--- config.mk ---
export PLATFORM = ihp-sg13g2
export DESIGN_NAME = interleaver_commutator
export DESIGN_NICKNAME = d
export VERILOG_FILES = /design/src/rtl/interleaver_commutator.sv
export SDC_FILE = /design/constraint.sdc
export NUM_CORES = 1
export LEC_CHECK = 0
export BUFFER_PORTS_ARGS = -buffer_cell sg13g2_buf_2
export CORE_MARGIN = 20
export CORE_UTILIZATION = 42
export CTS_CLUSTER_DIAMETER = 80
export DETAILED_ROUTE_END_ITERATION = 10
export PLACE_DENSITY = 0.84
export SLEW_MARGIN = 0
export SYNTH_ARGS = -nofsm -noshare
export SYNTH_HDL_FRONTEND = slang
export SYNTH_SLANG_ARGS = --single-unit
--- constraint.sdc ---
create_clock -name clk -period 1.3 [get_ports clk]
set_input_delay 0.26 -clock clk [delete_from_list [all_inputs] [get_ports clk]]
set_output_delay 0.26 -clock clk [all_outputs]
set_load 0.005 [all_outputs]
--- src/rtl/interleaver_commutator.sv ---
// Input/output commutator for a convolutional byte interleaver.
// It aligns to the transport-stream sync byte and steps a branch pointer on each accepted byte.
// It drives a one-hot shift enable to the external branch delay lines. The selected branch
// output is muxed into a registered interleaved byte stream.
//
// Ports:
//   clk          rising-edge clock
//   reset        asynchronous active-low reset
//   in_valid     in_data valid this cycle (no backpressure)
//   in_data      input byte
//   buf_en       one-hot delay-line shift enable (combinational, bit 0 always 0)
//   buf_din      byte broadcast to the delay lines (combinational, = in_data)
//   branch_dout  flattened delay-line outputs, branch k at [k*W +: W]
//   out_valid    interleaved byte valid (registered)
//   out_data     interleaved byte (registered)
//   locked       high while sync lock is held
//   sync_err     one-cycle pulse on a bad sync byte while locked
module interleaver_commutator #(
  parameter int unsigned   BRANCHES  = 12,
  parameter int unsigned   W         = 8,
  parameter int unsigned   PKT_LEN   = 204,
  parameter logic [W-1:0]  SYNC_BYTE = 8'h47,
  parameter int unsigned   MISS_MAX  = 3
) (
  input  logic                  clk,
  input  logic                  reset,
  input  logic                  in_valid,
  input  logic [W-1:0]          in_data,
  output logic [BRANCHES-1:0]   buf_en,
  output logic [W-1:0]          buf_din,
  input  logic [BRANCHES*W-1:0] branch_dout,
  output logic                  out_valid,
  output logic [W-1:0]          out_data,
  output logic                  locked,
  output logic                  sync_err
);

  localparam int unsigned PTR_W  = $clog2(BRANCHES);
  localparam int unsigned CNT_W  = $clog2(PKT_LEN);
  localparam int unsigned MISS_W = $clog2(MISS_MAX + 1);

  typedef enum logic {
    HUNT = 1'b0,
    LOCK = 1'b1
  } state_e;

  state_e              state_q, state_d;
  logic [PTR_W-1:0]    ptr_q, ptr_d;
  logic [CNT_W-1:0]    cnt_q, cnt_d;
  logic [MISS_W-1:0]   miss_q, miss_d;
  logic                out_valid_q, out_valid_d;
  logic [W-1:0]        out_data_q, out_data_d;
  logic                sync_err_q, sync_err_d;
  logic [W-1:0]        sel_dout;
  logic                ptr_last, cnt_last, cnt_zero;

  // Pre-edge output of the currently selected branch line
  assign sel_dout = branch_dout[32'(ptr_q) * W +: W];

  assign ptr_last = (ptr_q == PTR_W'(BRANCHES - 1));
  assign cnt_last = (cnt_q == CNT_W'(PKT_LEN - 1));
  assign cnt_zero = (cnt_q == '0);

  assign buf_din   = in_data;
  assign out_valid = out_valid_q;
  assign out_data  = out_data_q;
  assign locked    = (state_q == LOCK);
  assign sync_err  = sync_err_q;

  // Shift enable for the active branch; branch 0 has no delay line
  always_comb begin
    buf_en = '0;
    if (in_valid && (state_q == LOCK) && (ptr_q != '0)) begin
      buf_en[ptr_q] = 1'b1;
    end
  end

  // Next-state and registered-output logic
  always_comb begin
    state_d     = state_q;
    ptr_d       = ptr_q;
    cnt_d       = cnt_q;
    miss_d      = miss_q;
    out_valid_d = 1'b0;
    out_data_d  = out_data_q;
    sync_err_d  = 1'b0;

    case (state_q)
      HUNT: begin
        // The sync byte found here is packet byte 0 on branch 0
        if (in_valid && (in_data == SYNC_BYTE)) begin
          state_d     = LOCK;
          out_valid_d = 1'b1;
          out_data_d  = SYNC_BYTE;
          ptr_d       = PTR_W'(1);
          cnt_d       = CNT_W'(1);
          miss_d      = '0;
        end
      end
      LOCK: begin
        if (in_valid) begin
          out_valid_d = 1'b1;
          out_data_d  = (ptr_q == '0) ? in_data : sel_dout;
          ptr_d       = ptr_last ? '0 : PTR_W'(ptr_q + 1'b1);
          cnt_d       = cnt_last ? '0 : CNT_W'(cnt_q + 1'b1);
          if (cnt_zero) begin
            if (in_data == SYNC_BYTE) begin
              miss_d = '0;
            end else begin
              sync_err_d = 1'b1;
              // Lock is dropped after this byte is still output normally
              if (miss_q == MISS_W'(MISS_MAX - 1)) begin
                state_d = HUNT;
                ptr_d   = '0;
                cnt_d   = '0;
                miss_d  = '0;
              end else begin
                miss_d = MISS_W'(miss_q + 1'b1);
              end
            end
          end
        end
      end
      default: state_d = HUNT;
    endcase
  end

  // State and output registers
  always_ff @(posedge clk or negedge reset) begin
    if (!reset) begin
      state_q     <= HUNT;
      ptr_q       <= '0;
      cnt_q       <= '0;
      miss_q      <= '0;
      out_valid_q <= 1'b0;
      out_data_q  <= '0;
      sync_err_q  <= 1'b0;
    end else begin
      state_q     <= state_d;
      ptr_q       <= ptr_d;
      cnt_q       <= cnt_d;
      miss_q      <= miss_d;
      out_valid_q <= out_valid_d;
      out_data_q  <= out_data_d;
      sync_err_q  <= sync_err_d;
    end
  end

endmodule
# --- Word level (Yosys, flattened, before mapping) ---
# Cells that the tools add are included.
word_totals:
  out_inout_bits: 31
  input_bits: 107
  register_bits: 25
  wordCells: 69
classes:
  n_lt_le_gt_ge: 2
  bitwise: 1
  n_shift: 1
  n_mux: 39
  eq_ne: 7
  add_sub_neg: 3
  reduce_logical: 9
op_table:
  columns: ["cell", "count"]
  rows:
  - ["indexed part select 96 x 8 -> 8 bit", 1]
  - ["two-way mux 8 bit", 9]
  - ["one-hot mux 8 bit (2 select lines)", 2]
  - ["two-way mux 4 bit", 6]
  - ["two-way mux 12 bit", 1]
  - ["two-way mux 1 bit", 11]
  - ["two-way mux 2 bit", 5]
  - ["adder 8 x 1 -> 8 bit, second input constant", 1]
  - ["equality test 8 x 7 -> 1 bit, second input constant", 1]
  - ["equality test 8 bit, second input constant", 1]
  - ["zero test 8 bit", 1]
  - ["one-hot mux 4 bit (2 select lines)", 1]
  - ["less-than comparator 4 x 5 -> 1 bit, second input constant", 1]
  - ["adder 4 x 1 -> 4 bit, second input constant", 1]
  - ["demux 1 bit (select 4 bit)", 1]
  - ["equality test 4 bit, second input constant", 1]
  - [">= comparator 4 x 1 -> 1 bit, second input constant", 1]
  - ["logical AND 1 bit", 4]
  - ["zero test 4 bit", 1]
  - ["inequality test 2 bit, second input constant", 2]
  - ["one-hot mux 1 bit (2 select lines)", 2]
  - ["one-hot mux 2 bit (2 select lines)", 1]
  - ["nonzero test 4 bit", 1]
  - ["AND reduction 3 bit", 1]
  - ["other kinds (5)", 5]

# --- Logic depth before layout (Yosys ltp) ---
# Gate-level depths: netlist of the first run.
logic_depth:
  word_depth: 7
  ltp_mapped: 7
  mapped_depth_nobuf: 5

# --- Worst setup path after synthesis of the first run ---
# OpenSTA, ideal clock, no wires.
synth_path:
  path_kind: "input to register"
  startpoint: "input port in_data[4]"
  endpoint: "register ptr_q[2]"
  arrival_time_ps: 1138
  setup_ps: 128
  path_slack_ps: 34
  path_stages: 6
  required_time_ps: 1172
  n_path_buf: 1
  cell_sequence: "or2_1 > nor4_2 > or3_1 > buf_8 > nand4_1 > o21ai_1"
synth_between:
  elab_chain_cells: 5
  word_cells_on_any_way: 8
  cone_classes: "eq/ne: 2; mux: 4; reduce/logical: 2"
synth_lines:
  columns: ["element", "line", "text"]
  rows:
  - ["start: declaration", "28", "input logic [W-1:0] in_data,"]
  - ["equality test 8 x 7 -> 1 bit *", "91, 107", null]
  - ["two-way mux 4 bit", "107", "if (in_data == SYNC_BYTE) begin"]
  - ["two-way mux 4 bit", "106", "if (cnt_zero) begin"]
  - ["two-way mux 4 bit", "101", "if (in_valid) begin"]
  - ["one-hot mux 4 bit (2 select lines)", "88", "case (state_q)"]
  - ["end signal: assignment", "140", "ptr_q <= ptr_d;"]
  - ["end: declaration", "48", "logic [PTR_W-1:0] ptr_q, ptr_d;"]
# Mark *: on every way between the ends. The rest lies on a longest branch, timed or not. The select of a mux whose other input is x is not followed.
# A chain may end at the register's enable or synchronous reset.

# --- Worst setup path in the final report of the first run ---
layout_path:
  startpoint: "register state_q (netlist: locked)"
  endpoint: "output port buf_en[7]"
layout_between:
  elab_chain_cells: 3
layout_lines:
  columns: ["element", "line", "text"]
  rows:
  - ["start: declaration", "47", "state_e state_q, state_d;"]
  - ["start signal: assignment", "139", "state_q <= state_d;"]
  - ["logical AND 1 bit (2 in a row)", "73", "if (in_valid && (state_q == LOCK) && (ptr_q != '0)) begin"]
  - ["two-way mux 12 bit", "73", null]
  - ["end: declaration", "29", "output logic [BRANCHES-1:0] buf_en,"]
# No other way between the ends.

==> results.py, run 1 <==
metrics = {
    "detailed_routing": {
        "wirelength_um": 10700,
        "wire_per_inst_um": 27.7,
        "wirelength_metal2_um": 5130,
        "first_pass_iters": 4,
        "via_per_inst": 5.95,
        "dr_total_vias": 2290,
        "drt_iter0_markers": 150,
        "ant_nets": 0,
        "top_layer": "Metal4",
        "wl_metal4_um": 283,
        "metal3WireLength_um": 5240,
        "drcViolationCount": 0,
    },
    "finish": {
        "drive_above_1_share_pct": 39.0,
        "nNetsFinal": 491,
        "final_cells": 385,
        "area_growth_syn_to_layout_pct": 33.0,
        "fin_area_um2": 5080,
        "final_cell_mix": "buf_2, nor2_1, buf_1",
        "final_common_cell": "buf_2",
        "diodes": 0,
    },
    "floorplan": {
        "die-height_um": 135,
        "nWellTaps": 0,
        "rows": 24,
        "core-area_um2": 8620,
        "die_w_um": 135,
        "ios": 138,
        "dieArea_um2": 18300,
        "start_util_pct": 44.3,
    },
    "sta": {
        "slew_headroom_pct": 87.6,
        "setup_violations": 0,
        "drv_fanout": 0,
        "fin_crit_ns": 1.25,
        "tightest_slew_ns": 0.310,
        "slew_violations": 0,
        "skew_ns": 0.00343,
        "clock.fmax_ghz": 0.802,
        "final_hold_viol_count": 0,
        "rsz0062_at_grt": "no",
        "tns_ns": 0,
        "post-route-period-util_pct": 95.9,
    },
    "logic_synthesis": {
        "yosys.area.top_type": "dfrbpq_1",
        "synth_warnings": 1,
        "synth_flop_cell": "dfrbpq_1",
        "syn-num-nets": 347,
        "ys_seq_elements": 25,
        "synth_cell_types": 31,
        "synth_top_area_share_pct": 32.1,
        "synthCells": 240,
        "ys_seq_area_share_pct": 32.1,
        "syn_area_um2": 3820,
        "synth.area.top_cells": "dfrbpq_1, mux4_1, mux2_1",
        "postSynthAreaPerCell_um2": 15.9,
    },
    "clock_tree": {
        "cts_buffers": 5,
        "clk_path_buf_depth": 2,
        "clk_pin_slew_ns": 0.05,
        "postCtsHoldBufs": 0,
        "cts.sinks": 25,
        "cts_root_buf": "buf_4",
        "insertion_delay_ns": 0.19,
        "h-tree-depth": 2,
        "cts_tree": "built",
    },
    "critical_path": {
        "worst_r2r_endpoint": "out_data[1]",
        "required_ns": 1.04,
        "worstSetupStartpointType": "register",
        "crit_type": "register to output pin",
        "end_kind": "output pin",
        "rr_startpoint": "ptr_q[1]",
        "r2r_setup_slack_ns": 0.12,
        "worstPathArrival_ns": 0.99,
        "critPathMaxFanout": 7,
        "r2r_cells": 5,
    },
    "grt": {
        "gr-total-overflow": 0,
        "grt_max_degree": 9,
        "grt_pass1_vias": 2321,
        "grt_pass1_wl_um": 15600,
        "grt.total_usage_pct": 7.81,
        "antenna_found_initial": 0,
    },
    "place": {
        "place.gp.congestion": 0.668,
        "dp.final_hpwl_um": 9320,
        "io_buffers": 128,
        "dp_cells": 376,
        "detailed_place.area_um2": 4970,
    },
    "power_and_ir_drop": {
        "ir_drop_mv": 6.64,
        "cellPowerDensity_nw_per_um2": 778,
        "total_leakage_power_nw": 256,
    },
    "job": {
        "cap_viol_max_count": 0,
    },
    "hold_path": {
        "hold_class": "input pin to asynchronous set/reset pin",
    },
    "outcome": {
        "status": "finished, final reports clean",
    },
}
[layer usage]
layer / vias to the layer above / track usage (%)
Metal1: 1190 / -
Metal2: 1039 / 17.8
Metal3: 61 / 13.9
Metal4: 0 / 0
Metal5: - / 0
[registers in the layout (all words and copies together) (netlist names)]
register   flops
cnt_q          8
out_data       8
ptr_q          4
miss_q         2
locked         1
out_valid      1
sync_err       1
[report_power, final]
| part | internal [mW] | switching [mW] |
|---|---|---|
| sequential | 1.46 | 0.196 |
| combinational | 1.11 | 0.880 |
| clock | 0.149 | 0.155 |
| total | 2.72 | 1.23 |
[cells by family after synthesis]
family / after synthesis / share of synthesized area (%)
muxes: 29 / 22.2
AOI/OAI and AO/OA: 51 / 13.0
and+or+nand+nor: 97 / 22.9
DFF: 25 / 32.1
buffers and inverters: 36 / 9.27
other: 1 / 0.190
xor gates and xnor gates: 1 / 0.380
[synth_stat cells (3+ instances only)]
| cell | n |
|---|---|
| mux2_1 | 13 |
| and2_1 | 3 |
| nand2b_1 | 8 |
| and4_1 | 3 |
| a21oi_1 | 10 |
| nor3_1 | 8 |
| a22oi_1 | 17 |
| or3_1 | 4 |
| nor4_1 | 6 |
| nand3_1 | 5 |
| nand2_1 | 20 |
| nand4_1 | 3 |
| dfrbpq_1 | 25 |
| buf_8 | 5 |
| mux4_1 | 16 |
| buf_1 | 16 |
| buf_4 | 4 |
| nor2_1 | 28 |
| o21ai_1 | 23 |
| inv_1 | 10 |
[timing repair]
action,CTS,global route
endpoints found under the setup margin,0,6
resized for setup,0,5
setup buffers,0,1
[worst max-delay path, stage by stage (launching register included)]
cell and delay [ns]:
dfrbpq_1 0.25, and2_2 0.16, nand3_1 0.10, buf_1 0.11, nor2_1 0.07, buf_2 0.10
[through the flow]
stage | utilization [%] | hold slack, ns | power, mW | setup WS [ns]
4_1_cts | 58.6 | 0.293 | 3.95 | 0.00272
6_report | 58.9 | 0.303 | 3.95 | 0.0538
5_1_grt | 58.9 | 0.292 | 4.18 | 0.00272
2_1_floorplan | - | 0.283 | 3.14 | 0.0339
3_5_place_dp | 57.6 | 0.294 | 3.64 | -0.00842
3_3_place_gp | 57.6 | 0.289 | 3.58 | 0.0293
[worst max-delay path by stage]
stage | startpoint | end | slack [ns]
floorplan | in_data[4] | ptr_q[2] | 0.03
global placement | in_data[4] | cnt_q[7] | 0.03
detailed placement | in_data[4] | cnt_q[6] | -0.008
CTS | locked | buf_en[3] | 0.003
global route | ptr_q[3] | buf_en[8] | 0.003
finish | locked | buf_en[7] | 0.05
[cell type report]
type	instances	area, µm²
Timing Repair Buffer	162	1450
Clock inverter	3	16.3
Multi-Input combinational cell	178	2240
Sequential cell	25	1230
Tie cell	1	7.26
Inverter	11	61.7
Clock buffer	5	72.6
Fill cell	474	3540
No activity file was read; power rests on OpenSTA's default activity.
==> run 2, diff against run 1 <==
==> constraint.sdc (replaced) <==
create_clock -name clk -period 1.3 [get_ports clk]
set_input_delay 0.13 -clock clk [delete_from_list [all_inputs] [get_ports clk]]
set_output_delay 0.13 -clock clk [all_outputs]
set_load 0.005 [all_outputs]
==> run 2 against run 1 <==
- sequential power is essentially flat
- cell area shrank 0.54%
- die area unchanged
- setup slack better by 0.015 ns
- clock-buffer cell count unchanged
- clock power increased by 4%
- via count down 2.9%
- critical path depth unchanged
- combinational power barely moved
- global-route usage increased by 0.068 points
- register-to-register slack better by 0.03 ns
- core utilization is 0.32 points lower
- largest cell class unchanged
- largest power group unchanged
==> results.py, run 2 (synthesized netlist as in run 1, its figures left out) <==
metrics = {
    "critical_path": {
        "worstSetupStartpointType": "register",
        "slowest_stage": "dfrbpq_1",
        "critPathMaxFanout": 5,
        "r2r_cells": 5,
        "required_ns": 1.17,
        "slowest_delay_ns": 0.23,
        "worstPathCellList": "inv_2, nor2_1, nand2_1, nor3_1, buf_2",
        "end_kind": "output pin",
        "crit_type": "register to output pin",
        "worstPathArrival_ns": 1.10,
    },
    "detailed_routing": {
        "wirelength_metal2_um": 5200,
        "via_per_inst": 5.82,
        "drt_iter0_markers": 122,
        "metal3WireLength_um": 5220,
        "wirelength_um": 10600,
        "dr_total_vias": 2223,
        "wire_per_inst_um": 27.8,
        "drcViolationCount": 0,
        "wl_metal4_um": 197,
        "ant_nets": 0,
        "first_pass_iters": 4,
        "top_layer": "Metal4",
    },
    "place": {
        "detailed_place.area_um2": 4940,
        "io_buffers": 128,
        "dp_cells": 374,
        "dp.final_hpwl_um": 9140,
        "place.gp.congestion": 0.661,
    },
    "hold_path": {
        "hold_class": "input pin to asynchronous set/reset pin",
    },
    "sta": {
        "skew_ns": 0.00612,
        "fin_crit_ns": 1.23,
        "slew_violations": 0,
        "hold_slack_ns": 0.0985,
        "setup_violations": 0,
        "slew_headroom_pct": 87.9,
        "rsz0062_at_grt": "yes",
        "clock.fmax_ghz": 0.813,
        "drv_fanout": 0,
        "post-route-period-util_pct": 94.7,
        "final_hold_viol_count": 0,
        "tightest_slew_ns": 0.303,
    },
    "floorplan": {
        "die_w_um": 135,
        "ios": 138,
        "start_util_pct": 44.3,
        "die-height_um": 135,
        "nWellTaps": 0,
        "rows": 24,
        "dieArea_um2": 18300,
        "core-area_um2": 8620,
    },
    "finish": {
        "fin_util_pct": 58.6,
        "nFillCells": 457,
        "final_common_cell": "buf_2",
        "final_cell_mix": "buf_2, nor2_1, dfrbpq_1",
        "area_growth_syn_to_layout_pct": 32.3,
        "diodes": 0,
        "drive_above_1_share_pct": 38.5,
        "nNetsFinal": 488,
        "final_cells": 382,
        "fin_area_um2": 5050,
    },
    "job": {
        "cap_viol_max_count": 0,
    },
    "grt": {
        "gr-total-overflow": 0,
        "grt_pass1_vias": 2242,
        "grt_pass1_wl_um": 15600,
        "antenna_found_initial": 0,
        "grt.total_usage_pct": 7.88,
        "grt_max_degree": 9,
    },
    "clock_tree": {
        "cts_root_buf": "buf_4",
        "insertion_delay_ns": 0.19,
        "cts_tree": "built",
        "h-tree-depth": 2,
        "clk_pin_slew_ns": 0.05,
        "clk_path_buf_depth": 2,
        "cts.sinks": 25,
        "cts_buffers": 5,
    },
    "outcome": {
        "status": "finished, final reports clean",
    },
    "power_and_ir_drop": {
        "total_leakage_power_nw": 258,
        "cellPowerDensity_nw_per_um2": 781,
        "ir_drop_mv": 8.52,
    },
}
==> run 2: cell types whose count changed in the layout (fill, tap and decap cells not counted), sizes merged <==
cell,change
buf,-3
==> run 2: timing repair <==
item	CTS	global route
gates resized for setup	0	4
setup endpoints to repair	0	7
setup buffers	0	0
hold buffers	0	0
==> run 2: stage by stage <==
stage | worst slack (ns) | TNS (ns) | power [mW]
floorplan | 0.164 | 0 | 3.14
global placement | 0.101 | 0 | 3.56
detailed placement | 0.0853 | 0 | 3.62
CTS | 0.0444 | 0 | 3.94
global route | -0.0210 | -0.0286 | 4.17
finish | 0.0692 | 0 | 3.95
==> run 2: final timing paths <==
check,endpoint,from,slack (ns)
worst max-delay path,buf_en[8],ptr_q[3],0.07
worst max register to register,out_data[1],ptr_q[0],0.15
max in group asynchronous,out_data[5],reset,0.75
min in group clk,locked,in_valid,0.17
worst min register to register,out_data[6],out_data[6],0.31
worst min-delay path,out_valid,reset,0.1
==> run 2: final cells by class <==
class | count | area (µm²) | area share (%)
Multi-Input combinational cell | 178 | 2250 | 44.5
Sequential cell | 25 | 1230 | 24.3
Clock buffer | 5 | 72.6 | 1.44
Inverter | 11 | 61.7 | 1.22
Tie cell | 1 | 7.26 | 0.144
Clock inverter | 3 | 16.3 | 0.323
Timing Repair Buffer | 159 | 1420 | 28.1
==> run 2: metal layers <==
layer / vias up / track usage, %
Metal1: 1186 / -
Metal5: - / 0
Metal2: 993 / 18.1
Metal3: 44 / 13.8
Metal4: 0 / 0
==> run 2: worst max-delay path: cells and delay by family (launching register included) <==
kind / cells / cell delay (ns)
buffers and inverters: 2 / 0.18
flip-flops: 1 / 0.23
AND/OR/NAND/NOR: 3 / 0.50
==> run 2: report_power, final <==
group	internal [mW]	switching, mW	total (mW)
sequential	1.45	0.197	1.65
combinational	1.09	0.885	1.98
clock	0.149	0.166	0.316
total	2.70	1.25	3.95
